**src/rtl/cpu_pkg.sv**
```systemverilog
// cpu_pkg: shared ALU constants and types.
//   DATA_W      - datapath width (32)
//   DIV_ITERS   - restoring-division iterations, one quotient bit each
//   DIV_CNT_W   - width of the iteration counter
//   div_state_t - divider FSM states (IDLE, CALC, FIX)
//   mag()       - two's-complement magnitude with 32-bit wraparound
package cpu_pkg;

    localparam int DATA_W    = 32;
    localparam int DIV_ITERS = 32;
    localparam int DIV_CNT_W = $clog2(DIV_ITERS);

    typedef enum logic [1:0] {
        IDLE = 2'd0,
        CALC = 2'd1,
        FIX  = 2'd2
    } div_state_t;

    // |v| with wraparound: the most negative value maps to itself.
    function automatic logic [DATA_W-1:0] mag(input logic [DATA_W-1:0] v);
        return v[DATA_W-1] ? (~v + 1'b1) : v;
    endfunction

endpackage

```
**src/rtl/sub32.sv**
```systemverilog
// sub32: 32-bit subtractor, diff = a - b computed as a + ~b + cin.
//   a, b  in  32 : operands
//   cin   in  1  : carry-in (1 for a true subtraction)
//   diff  out 32 : difference
//   cout  out 1  : carry-out, high when no borrow occurred (a >= b for cin=1)
module sub32
    import cpu_pkg::*;
(
    input  logic [DATA_W-1:0] a,
    input  logic [DATA_W-1:0] b,
    input  logic              cin,
    output logic [DATA_W-1:0] diff,
    output logic              cout
);

    assign {cout, diff} = {1'b0, a} + {1'b0, ~b} + {{DATA_W{1'b0}}, cin};

endmodule

```
**src/rtl/div32.sv**
```systemverilog
// div32: iterative signed 32-bit restoring divider, one quotient bit per clock.
//   clock     in  1  : rising-edge clock
//   clear     in  1  : synchronous active-low reset
//   start     in  1  : request a division (sampled only while idle)
//   dividend  in  32 : signed dividend, sampled with start
//   divisor   in  32 : signed divisor, sampled with start
//   quotient  out 32 : signed quotient, truncated toward zero
//   remainder out 32 : signed remainder, sign follows dividend
//   busy      out 1  : division in progress
//   done      out 1  : one-cycle pulse when results are written
//   div_zero  out 1  : divisor was zero; held with the results
module div32
    import cpu_pkg::*;
(
    input  logic              clock,
    input  logic              clear,
    input  logic              start,
    input  logic [DATA_W-1:0] dividend,
    input  logic [DATA_W-1:0] divisor,
    output logic [DATA_W-1:0] quotient,
    output logic [DATA_W-1:0] remainder,
    output logic              busy,
    output logic              done,
    output logic              div_zero
);

    div_state_t           state, next_state;
    logic [DATA_W-1:0]    q, d, r, raw;
    logic [DIV_CNT_W-1:0] count;
    logic                 neg_q, neg_r, dz;

    // Trial subtraction on the 33-bit shifted partial remainder {top, x}.
    // When the bit shifted out of R is set the shifted value already exceeds
    // D, so the 32-bit difference is taken regardless of the borrow.
    logic              top;
    logic [DATA_W-1:0] x, diff;
    logic              no_borrow, take;

    assign top  = r[DATA_W-1];
    assign x    = {r[DATA_W-2:0], q[DATA_W-1]};
    assign take = top | no_borrow;

    sub32 u_sub (
        .a    (x),
        .b    (d),
        .cin  (1'b1),
        .diff (diff),
        .cout (no_borrow)
    );

    always_comb begin
        next_state = state;
        busy       = (state != IDLE);
        case (state)
            IDLE:    if (start) next_state = CALC;
            CALC:    if (count == DIV_CNT_W'(DIV_ITERS - 1)) next_state = FIX;
            FIX:     next_state = IDLE;
            default: next_state = IDLE;
        endcase
    end

    always_ff @(posedge clock) begin
        if (!clear) begin
            state     <= IDLE;
            q         <= '0;
            d         <= '0;
            r         <= '0;
            raw       <= '0;
            count     <= '0;
            neg_q     <= 1'b0;
            neg_r     <= 1'b0;
            dz        <= 1'b0;
            quotient  <= '0;
            remainder <= '0;
            done      <= 1'b0;
            div_zero  <= 1'b0;
        end else begin
            state <= next_state;
            done  <= 1'b0;
            case (state)
                IDLE: begin
                    if (start) begin
                        q     <= mag(dividend);
                        d     <= mag(divisor);
                        r     <= '0;
                        count <= '0;
                        neg_q <= dividend[DATA_W-1] ^ divisor[DATA_W-1];
                        neg_r <= dividend[DATA_W-1];
                        dz    <= (divisor == '0);
                        raw   <= dividend;
                    end
                end
                CALC: begin
                    r     <= take ? diff : x;
                    q     <= {q[DATA_W-2:0], take};
                    count <= count + 1'b1;
                end
                FIX: begin
                    if (dz) begin
                        quotient  <= '1;
                        remainder <= raw;
                        div_zero  <= 1'b1;
                    end else begin
                        quotient  <= neg_q ? (~q + 1'b1) : q;
                        remainder <= neg_r ? (~r + 1'b1) : r;
                        div_zero  <= 1'b0;
                    end
                    done <= 1'b1;
                end
                default: ;
            endcase
        end
    end

endmodule

```
**config.mk**
```make
export PLATFORM = ihp-sg13g2
export DESIGN_NAME = div32
export DESIGN_NICKNAME = d
export VERILOG_FILES = /design/src/rtl/cpu_pkg.sv /design/src/rtl/sub32.sv /design/src/rtl/div32.sv
export SDC_FILE = /design/constraint.sdc
export NUM_CORES = 1
export LEC_CHECK = 0
export BUFFER_PORTS_ARGS = -buffer_cell sg13g2_buf_2
export CORE_MARGIN = 20
export CORE_UTILIZATION = 55
export CTS_CLUSTER_DIAMETER = 120
export DETAILED_ROUTE_END_ITERATION = 16
export HOLD_SLACK_MARGIN = 0.02
export PLACE_DENSITY = 0.89
export SLEW_MARGIN = 5
export SYNTH_ARGS = -nofsm -noshare
export SYNTH_HDL_FRONTEND = slang
export SYNTH_HIERARCHICAL = 1
export SYNTH_SLANG_ARGS = --single-unit
export TNS_END_PERCENT = 50
```
**constraint.sdc**
```tcl
create_clock -name clock -period 2.5 [get_ports clock]
set_input_delay 0.5 -clock clock [delete_from_list [all_inputs] [get_ports clock]]
set_output_delay 0.5 -clock clock [all_outputs]
set_load 0.02 [all_outputs]
```
After elaboration in Yosys (flattened, before gate mapping) --
Index checks and enable logic that the tools add are counted.
Word-level totals: input bits 67, output and inout port bits 67, bits in registers 204
Operators by class: reductions and logical operators 7, bitwise gates (word level) 7, add/sub/neg operators 7, eq/ne operators 5, multiplexer cells 18
Operators by type and width (number):
- $mux 32 | 9
- $not 32->32 | 5
- $add 32x1->32 const B | 4
- $pmux 32 s2 | 2
- $add 32x32->33 | 1
- $add 33x1->33 const B | 1
- $logic_not 32->1 | 1
- $pmux 5 s2 | 1
- $reduce_and 2->1 | 3
- $add 5x1->5 const B | 1
- $eq 5x5->1 const B | 1
- $mux 5 | 1
- $mux 2 | 2
- $ne 2x2->1 const B | 2
- $pmux 2 s2 | 1
- $reduce_bool 2->1 | 2
- $eq 2x1->1 const B | 1
- $eq 2x2->1 const B | 1
- $logic_not 2->1 | 1
- $mux 1 | 2
- $or 1x1->1 | 1
- $xor 1x1->1 | 1

Logic depth before layout (Yosys ltp) --
Gate-level depths: netlist of the first run.
depth after elaboration 6, depth in mapped cells 17

Cells and area by module --
Netlist of the first run, hierarchy kept.
Modules (own cells, without submodules):
- div32 | times used 1, cells an instance 1418, area an instance 21790.5 um2, sequential area each 9944.7 um2
- sub32 | times used 1, cells an instance 323, area an instance 3231.4 um2, sequential area each 0.0 um2

Worst setup path before layout of the first run --
No wires, ideal clock.
path kind register to register, start reg d[0], end reg r[16], clock period less this slack 2.375 ns, buffers on the path 3, slack 0.125 ns, arrival 2.256 ns, cell stages (with the launch flop) 18, cells stage by stage dfrbpq_1 -> nor2b_1 -> nor4_2 -> nor4_2 -> or2_1 -> buf_4 -> a221oi_1 -> o21ai_1 -> a221oi_1 -> or3_1 -> a221oi_1 -> a21oi_1 -> nor2_1 -> buf_1 -> buf_1 -> mux2_1 -> a22oi_1 -> inv_1
Between the ends: longest elaborated chain between the ends 6
Ends and longest elaborated chain:
- start: declaration | line div32.sv:28 | logic [DATA_W-1:0] q, d, r, raw;
- start signal: assignment | line div32.sv:84 | d <= mag(divisor);
- $not 32->32 | line sub32.sv:16 | assign {cout, diff} = {1'b0, a} + {1'b0, ~b} + {{DATA_W{1'b0}}, cin};
- $add 32x32->33 | line sub32.sv:16
- $add 33x1->33 | line sub32.sv:16
- net no_borrow | line div32.sv:37 | logic no_borrow, take;
- $or 1x1->1 | line div32.sv:41 | assign take = top | no_borrow;
- $mux 32 | line div32.sv:94 | r <= take ? diff : x;
- $pmux 32 s2 | line div32.sv:80 | case (state)
- end signal: assignment | line div32.sv:94
- end: declaration | line div32.sv:28
The timed path passes the listed nets, and every way through them passes these cells. A chain may end at the register's enable or synchronous reset.

Worst setup path in the final report of the first run --
start reg r[8], end reg r[11]
Between the ends: longest elaborated chain between the ends 5
Ends and longest elaborated chain (line):
- $add 32x32->33 | sub32.sv:16
- $add 33x1->33 | sub32.sv:16
- net no_borrow | div32.sv:37
- $or 1x1->1 | div32.sv:41
- $mux 32 | div32.sv:94
- $pmux 32 s2 | div32.sv:80
The timed path passes the listed nets, and every way through them passes these cells.

==> run_results.csv, run 1 <==
group,metric,value,unit
detailed_routing,dr_wl_metal3,24850,um
worst_setup_path,crit_path_max_fanout,8,
clocking,clk_pin_slew,30,ps
power,intPower,8.743,mW
clocking,cts_buffer_depth,3,
synthesis,syn_avg_cell_area,14.37,um^2
worst_setup_path,worst_setup_path_end_kind,"register",
hold_path,hold_path.class,"register to register",
timing,finalSetupViolations,0,
grt,grt_pass1_wl,90760,um
power,combPwrFrac,37.7,%
flow_run,drv_cap,0,
worst_setup_path,crit_chain,"xor2_1, nand2b_1, nor4_2, nand2_1, a221oi_1, o21ai_1, a221oi_1, or3_1, a221oi_1, a21oi_2, nor2_2, buf_8, buf_8, mux2_1, a22oi_1, inv_1",
timing,grt_setup_unrepaired,"true",
placed_design,post-place-ws,-2.859,ps
detailed_routing,metal2_length,29820,um
detailed_routing,metal4RoutedLength,5083,um
floorplan,io_pins,134,
synthesis,ys_types,39,
power,swShare,29.93,%
timing,drv_fanout,0,
finish,drive_gt1_share,11.30,%
synthesis,yosysMostFrequentCell,"dfrbpq_1",
detailed_routing,post_drt_wl_per_cell,27.47,um
worst_setup_path,crit_top_cell,"a221oi_1",
finish,final_cell_area,29630,um^2
timing,worst_pin_slew,401.4,ps
floorplan,row_count,55,
grt,grt_max_degree,9,
clocking,clock-sinks,203,
detailed_routing,maxUsedRoutingLayer,"Metal5",
placed_design,post-dp-hpwl,46510,um
clocking,cts-htree-levels,2,
floorplan,die_x,253.3,um
hold_path,holdPathEnd,"raw[23]",
placed_design,io_buffers,133,
timing,fmax,409.9,MHz
worst_setup_path,rr_worst_depth,16,
detailed_routing,vias,14040,
worst_setup_path,cpLargestDelayFamily,"compound AO/OA/AOI/OAI gates",
timing,maxSlewHeadroom,83.99,%
outcome,status,"completed",
detailed_routing,drtPass1Iterations,5,
finish,antenna_cells,0,
synthesis,synthTopCellsByArea,"dfrbpq_1, o21ai_1, a21oi_1",
synthesis,syn_inst,1741,
synthesis,synth-seq-cells,203,
timing,fin_crit_sh,97.58,%
clocking,cts_hold_buf,0,
worst_setup_path,rr_startpoint,"r[8]",
detailed_routing,drc,0,
power,power_density,421.1,nW/um^2
clocking,clk_latency,310,ps
synthesis,yosys.area.top_type,"dfrbpq_1",
floorplan,die_area,64160,um^2
power,p_seq_share,39.7,%
clocking,clock-root-buffer,"buf_8",
worst_setup_path,criticalPathCategory,"register to register",
timing,min_period,2440,ps
detailed_routing,ant_nets,0,
detailed_routing,finalWirelength,59800,um
worst_setup_path,cp-start-kind,"register",
grt,grt_overflow,0,
synthesis,synthFlopType,"dfrbpq_1",
synthesis,synth.cells.most_frequent,"dfrbpq_1, o21ai_1, nand2_1, a21oi_1, nor2_1",
timing,holdWs,299.1,ps
timing,timing.final.ws_setup,60.48,ps
worst_setup_path,cp_slowest_cell,"dfrbpq_1",
floorplan,initial_core_util,56.48,%
synthesis,synth_top_area_share,39.74,%
power,peakVddDrop,13.50,mV
synthesis,syn-cell-area,25020,um^2
power,fin_total_pwr,12.48,mW
detailed_routing,dr.first_iter.drc_count,1177,
grt,antenna_found_initial,1,
worst_setup_path,cp.required,2680,ps
worst_setup_path,crit_buf_inv,3,
hold_path,hp-start,"raw[23]",
clocking,cts-buffers-inserted,31,
power,p_clk_share,22.6,%
finish,nNetsFinal,2243,
synthesis,yosysWarnings,4,
finish,final_util,66.87,%
worst_setup_path,crit_arrival,2620,ps
floorplan,tap-cell-count,0,
floorplan,die_y,253.3,um
power,switchingPower,3.734,mW
hold_path,min_path_cells,2,
floorplan,coreArea,44310,um^2
synthesis,synth-seq-area-share,39.74,%
placed_design,gp_congestion,0.5409,
worst_setup_path,rrSetupSlack,60,ps
timing,timing.final.hold_violations,0,
grt,grt_pass1_vias,13280,
placed_design,place_area,27900,um^2
power,leakage,1099,nW
detailed_routing,vias_per_cell,6.448,
finish,area_growth,18.40,%
timing,slew_violations,0,
clocking,tritoncts,"built",
timing,fin_skew,10.35,ps
grt,track_usage,11.67,%
worst_setup_path,slowest_delay,230,ps
worst_setup_path,timing.rr.end,"r[11]",
worst min-delay path, cell delays in order (launching register included):
cell and delay, ps:
dfrbpq_1 170, nand2_1 40, a21oi_1 50
cells in the final DEF, fill, tap and decap left out, drive strengths merged:
master,count
inv,92
o21ai,186
dfrbpq,203
or3,7
a21o,16
a21oi,145
nor2,129
and4,6
mux2,44
nand3b,8
nand4,18
nand3,72
xor2,64
a22oi,61
nand2,183
and3,10
nor2b,34
or2,30
buf,368
nand2b,57
and2,14
xnor2,85
tiehi,207
nor3,66
nor4,36
or4,12
a221oi,24
cells by family after synthesis:
group | after synthesis | synth area share [%]
buf+inv | 230 | 6.722
compound gates | 432 | 16.87
simple gates | 682 | 24.80
other cells | 1 | 0.02900
mux | 44 | 3.191
flops | 203 | 39.74
xor+xnor | 149 | 8.643
metrics by stage:
stage          cells  TNS [ps]
4_1_cts         2157         0
2_1_floorplan   1947         0
3_5_place_dp    2120    -2.859
6_report        2177         0
3_3_place_gp    2120         0
5_1_grt         2177    -827.6
sequential cells by signal, indices dropped and copies added (netlist names):
| name | cells |
|---|---|
| count | 5 |
| dz | 1 |
| quotient | 32 |
| q | 32 |
| done | 1 |
| div_zero | 1 |
| remainder | 32 |
| raw | 32 |
| r | 32 |
| neg_q | 1 |
| state | 2 |
| d | 32 |
power by group through the flow:
stage	registers [mW]	logic [mW]	clock network, mW
floorplan	4.93	3.39	0
global placement	4.97	4.08	0
detailed placement	4.98	4.29	0
CTS	4.94	4.35	2.82
global route	4.98	5.03	2.92
finish	4.96	4.70	2.82
area by class of cell:
type                    count  area [um^2]
fillers                  2113        14680
multi-input cells        1307        13470
flip-flops and latches    203         9957
repair buffers            334         2763
tie cells                 207         1502
clock buffers              34         1433
inverters                  92        504.4
metal layers:
layer / up-vias / global-route usage (%)
Metal1: 6806 / -
Metal2: 6465 / 30.33
Metal3: 762 / 17.40
Metal4: 4 / 0.4032
Metal5: - / 0
worst max path at each step:
| stage | start | endpoint | slack (ps) | depth (start not counted) |
|---|---|---|---|---|
| finish | r[8] | r[11] | 60 | 16 |
| global placement | d[0] | r[4] | 160 | 16 |
| detailed placement | d[8] | r[24] | -3 | 16 |
| CTS | d[8] | r[11] | 20 | 17 |
| floorplan | d[0] | r[16] | 130 | 17 |
| global route | r[8] | q[0] | -80 | 16 |
what timing repair did:
| item | 4_1_cts | 5_1_grt |
|---|---|---|
| pin swaps | 4 | 19 |
| endpoints found under the setup margin | 25 | 33 |
| gates resized for setup | 2 | 28 |
| setup buffers | 3 | 20 |
No activity file was read; power rests on OpenSTA's default activity.
==> run 2, diff against run 1 <==
Settings changed: RECOVER_POWER set to 100.
==> run 2 against run 1 <==
Net effect: die area unchanged; highest routed layer unchanged; clock skew down 2.8 ps; sequential share of layout area up 0.26 points; register-to-register slack about the same; critical endpoint is now q[0]; sequential power about the same.
==> run_results.csv, run 2 (synthesized netlist as in run 1, its figures left out) <==
group,metric,value,unit
power,switchingPower,3.703,mW
grt,grt_max_degree,9,
detailed_routing,drc,0,
placed_design,gp_congestion,0.5409,
grt,metal2_usage,30.33,%
timing,slew_violations,0,
clocking,cts-htree-levels,2,
timing,timing.final.ws_setup,62.78,ps
worst_setup_path,cp.required,2670,ps
timing,min_period,2437,ps
finish,layout_common_cells,"buf_1, tiehi, dfrbpq_1",
worst_setup_path,crit_path_max_fanout,8,
grt,grt_util_metal4,0.4032,%
detailed_routing,finalWirelength,59670,um
timing,fin_skew,7.594,ps
finish,nNetsFinal,2243,
detailed_routing,drtPass1Iterations,5,
worst_setup_path,crit_chain,"xor2_1, nand2b_1, nor4_2, nand2_1, a221oi_1, o21ai_1, a221oi_1, or3_1, a221oi_1, a21oi_2, nor2_2, buf_8, buf_8, a21oi_1, nand2_1, a21oi_1",
floorplan,die_area,64160,um^2
power,swShare,29.84,%
grt,antenna_found_initial,1,
worst_setup_path,crit_arrival,2610,ps
timing,drv_fanout,0,
grt,use_metal3,17.40,%
finish,seqCellArea,9957,um^2
detailed_routing,dr_wl_metal3,24720,um
detailed_routing,metal2_length,29940,um
grt,grt.busiest_layer,"Metal2",
detailed_routing,vias,14040,
timing,worst_pin_slew,597.1,ps
clocking,clk_pin_slew,30,ps
power,combPwrFrac,37.4,%
timing,fmax,410.3,MHz
finish,drive_gt1_share,7.487,%
clocking,clock-sinks,203,
clocking,clk_latency,310,ps
timing,finalSetupViolations,0,
worst_setup_path,worst_setup_path_end_kind,"register",
finish,final.fill_count,2154,
flow_run,drv_cap,0,
timing,fin_crit_sh,97.49,%
worst_setup_path,crit_top_cell,"a221oi_1",
detailed_routing,dr.first_iter.drc_count,1194,
floorplan,coreArea,44310,um^2
detailed_routing,metal4RoutedLength,4881,um
floorplan,tap-cell-count,0,
clocking,cts_buffer_depth,3,
detailed_routing,post_drt_wl_per_cell,27.41,um
power,intPower,8.708,mW
detailed_routing,ant_nets,0,
placed_design,io_buffers,133,
clocking,clock-root-buffer,"buf_8",
floorplan,row_count,55,
hold_path,hold_path.class,"register to register",
detailed_routing,vias_per_cell,6.448,
grt,grt_pass1_vias,13280,
grt,track_usage,11.67,%
placed_design,dpl.cell_count,2120,
placed_design,post-place-ws,-2.859,ps
clocking,cts-buffers-inserted,31,
finish,final_common_cell,"buf_1",
power,peakVddDrop,13.50,mV
worst_setup_path,cp_slowest_cell,"dfrbpq_1",
outcome,status,"completed",
timing,maxSlewHeadroom,76.19,%
floorplan,io_pins,134,
worst_setup_path,slowest_delay,230,ps
grt,grt_pass1_wl,90760,um
power,p_clk_share,22.7,%
finish,antenna_cells,0,
finish,multi_input_area,13380,um^2
power,power_density,422.2,nW/um^2
floorplan,initial_core_util,56.48,%
grt,grt_overflow,0,
floorplan,die_y,253.3,um
power,p_seq_share,39.9,%
clocking,tritoncts,"built",
floorplan,die_x,253.3,um
power,leakage,1102,nW
finish,area_growth,17.48,%
timing,grt_setup_unrepaired,"true",
finish,final_util,66.35,%
finish,layoutNonFillerInstCount,2177,
worst_setup_path,criticalPathCategory,"register to register",
worst_setup_path,cp-start-kind,"register",
placed_design,post-dp-hpwl,46510,um
timing,timing.final.hold_violations,0,
-- run 2: worst max-delay path, delay by kind of cell, from the launching register on --
kind / cells / cell delay [ps]
flip-flops: 1 / 230
AO/OA/AOI/OAI: 7 / 1020
AND/OR/NAND/NOR: 6 / 740
XOR/XNOR: 1 / 130
buffers and inverters: 2 / 190
-- run 2: area by class of cell --
class | count | area share (%)
flip-flops and latches | 203 | 33.87
multi-input cells | 1307 | 45.52
inverters | 92 | 1.716
tie cells | 207 | 5.110
clock buffers | 34 | 4.876
repair buffers | 334 | 8.912
-- run 2: worst paths after layout --
kind	from	end	slack, ps	cells after the start
worst min-delay path	remainder[14]	remainder[14]	300	2
worst max register to register	r[8]	q[0]	60	16
worst max-delay path	r[8]	q[0]	60	16
worst min register to register	remainder[14]	remainder[14]	300	2
-- run 2: routing by layer --
metal	part of all wire, %	vias up
Metal1	-	6813
Metal2	50	6449
Metal3	41	764
Metal4	8.2	11
Metal5	0.22	-
-- run 2: power by group through the flow --
stage	Clock, mW	Combinational, mW	Sequential [mW]
floorplan	0	3.39	4.93
global placement	0	4.08	4.97
detailed placement	0	4.29	4.98
CTS	2.82	4.35	4.94
global route	2.92	4.97	4.98
finish	2.81	4.64	4.96
-- run 2: per-stage QoR --
stage	total power, mW	hold slack [ps]	TNS [ps]	cell area [um^2]
floorplan	8.320	275.5	0	26520
global placement	9.045	285.4	0	27900
detailed placement	9.266	291.2	-2.859	27900
CTS	12.12	300.6	0	29370
global route	12.87	312.6	-826.6	29400
finish	12.41	297.4	0	29400
-- run 2: what timing repair did --
item                                    in CTS  in global routing
hold buffers                                 0                  0
gates cloned                                 0                  0
pin swaps                                    4                 19
endpoints found under the setup margin      25                 33
setup buffers                                3                 20
resized for setup                            2                 28
==> run 3, diff against run 2 <==
Settings changed: PLACE_DENSITY 0.89 to not set, PLACE_DENSITY_LB_ADDON set to 0.1.
==> run 3 against run 2 <==
Net effect: first-iteration DRC count is 39% lower; clock power about the same; combinational power fell by 4%; register-to-register slack better by 80 ps; hold slack lost 11 ps; sequential power barely moved; design area decreased by 0.22%; maximum frequency grew 3.3%; critical path depth rose by 5.
==> run_results.csv, run 3 (synthesized netlist as in run 1, its figures left out) <==
group,metric,value,unit
power,swShare,29.27,%
timing,slew_violations,0,
clocking,tritoncts,"built",
floorplan,die_y,253.3,um
detailed_routing,drc,0,
grt,grt_pass1_vias,13050,
timing,timing.final.hold_violations,0,
outcome,status,"completed",
timing,timing.final.ws_setup,139.7,ps
timing,fin_skew,10.17,ps
finish,layoutNonFillerInstCount,2179,
grt,antenna_found_initial,0,
clocking,cts-htree-levels,2,
power,p_seq_share,40.6,%
worst_setup_path,worst_setup_path_end_kind,"register",
finish,antenna_cells,0,
clocking,clk_latency,310,ps
clocking,clock-sinks,203,
floorplan,initial_core_util,56.48,%
power,switchingPower,3.576,mW
timing,drv_fanout,0,
power,fin_total_pwr,12.22,mW
detailed_routing,drtPass1Iterations,5,
timing,finalSetupViolations,0,
finish,final_util,66.20,%
placed_design,place_area,27950,um^2
placed_design,io_buffers,133,
timing,fin_crit_sh,94.41,%
worst_setup_path,crit_path_max_fanout,4,
timing,maxSlewHeadroom,73.62,%
power,combPwrFrac,36.5,%
placed_design,dpl.cell_count,2126,
detailed_routing,dr.first_iter.drc_count,725,
finish,layout_common_cells,"buf_1, tiehi, dfrbpq_1",
floorplan,io_pins,134,
power,intPower,8.641,mW
detailed_routing,finalWirelength,56920,um
grt,grt_max_degree,9,
floorplan,tap-cell-count,0,
hold_path,hold_path.class,"register to register",
clocking,clk_pin_slew,30,ps
clocking,clock-root-buffer,"buf_8",
placed_design,post-dp-hpwl,45740,um
power,peakVddDrop,26.70,mV
flow_run,drv_cap,0,
worst_setup_path,criticalPathCategory,"register to register",
floorplan,die_area,64160,um^2
timing,fmax,423.7,MHz
timing,holdWs,286.2,ps
finish,final_cell_area,29330,um^2
finish,final_common_cell,"buf_1",
floorplan,coreArea,44310,um^2
timing,worst_pin_slew,661.5,ps
finish,area_growth,17.22,%
detailed_routing,vias_per_cell,6.045,
finish,drive_gt1_share,6.838,%
power,power_density,416.5,nW/um^2
clocking,cts_buffer_depth,3,
timing,min_period,2360,ps
clocking,cts_hold_buf,0,
detailed_routing,ant_nets,0,
worst_setup_path,crit_arrival,2560,ps
timing,fin_setup_tns,0,ps
placed_design,gp_congestion,0.5373,
timing,grt_setup_unrepaired,"true",
floorplan,die_x,253.3,um
detailed_routing,vias,13170,
finish,nNetsFinal,2245,
worst_setup_path,cp.required,2700,ps
detailed_routing,post_drt_wl_per_cell,26.12,um
floorplan,row_count,55,
worst_setup_path,cp-start-kind,"register",
clocking,cts-buffers-inserted,31,
grt,track_usage,11.31,%
placed_design,post-place-ws,-45.28,ps
grt,grt_overflow,0,
power,leakage,1060,nW
grt,grt_pass1_wl,87530,um
power,p_clk_share,23.0,%
run 3: routing by layer:
layer	GRT usage (%)	wire length, um	vias to the layer above
Metal1	-	-	6822
Metal2	26.96	28950	6017
Metal3	19.09	26360	330
Metal4	0	1567	4
Metal5	0	44	-
run 3: final cells by class:
| cell class | count | area, um^2 |
|---|---|---|
| Tie cell | 207 | 1502 |
| Multi-Input combinational cell | 1307 | 13330 |
| Fill cell | 2361 | 14970 |
| Sequential cell | 203 | 9954 |
| Clock buffer | 34 | 1433 |
| Inverter | 92 | 502.6 |
| Timing Repair Buffer | 336 | 2615 |
run 3: critical path, cell delays in order (launching register included):
cell	delay (ps)
dfrbpq_1	220
nand2b_1	120
a221oi_1	240
nor3_1	110
or4_2	260
nand2_2	60
o21ai_1	60
buf_2	110
buf_1	80
buf_1	60
buf_1	60
buf_1	70
buf_1	60
buf_1	60
buf_1	80
a21oi_2	100
nor2_1	60
o21ai_1	110
xnor2_1	90
mux2_1	120
a22oi_1	70
inv_1	40
run 3: timing repair:
action                                  CTS  global route
resized for setup                         1            12
pin swaps                                 3            16
setup buffers                             3            16
endpoints found under the setup margin   24            33
run 3: power by group through the flow:
stage	sequential, mW	clock [mW]	combinational (mW)
6_report	4.96	2.81	4.46
5_1_grt	4.98	2.94	4.84
4_1_cts	4.95	2.83	4.33
3_5_place_dp	4.99	0	4.29
3_3_place_gp	4.98	0	4.20
2_1_floorplan	4.93	0	3.39
run 3: worst paths after layout:
kind                      from            to  slack, ps  depth (start not counted)
setup / recovery          r[7]         r[27]        140                         21
hold / removal    remainder[6]  remainder[6]        290                          2
setup reg to reg          r[7]         r[27]        140                         21
hold reg to reg   remainder[6]  remainder[6]        290                          2
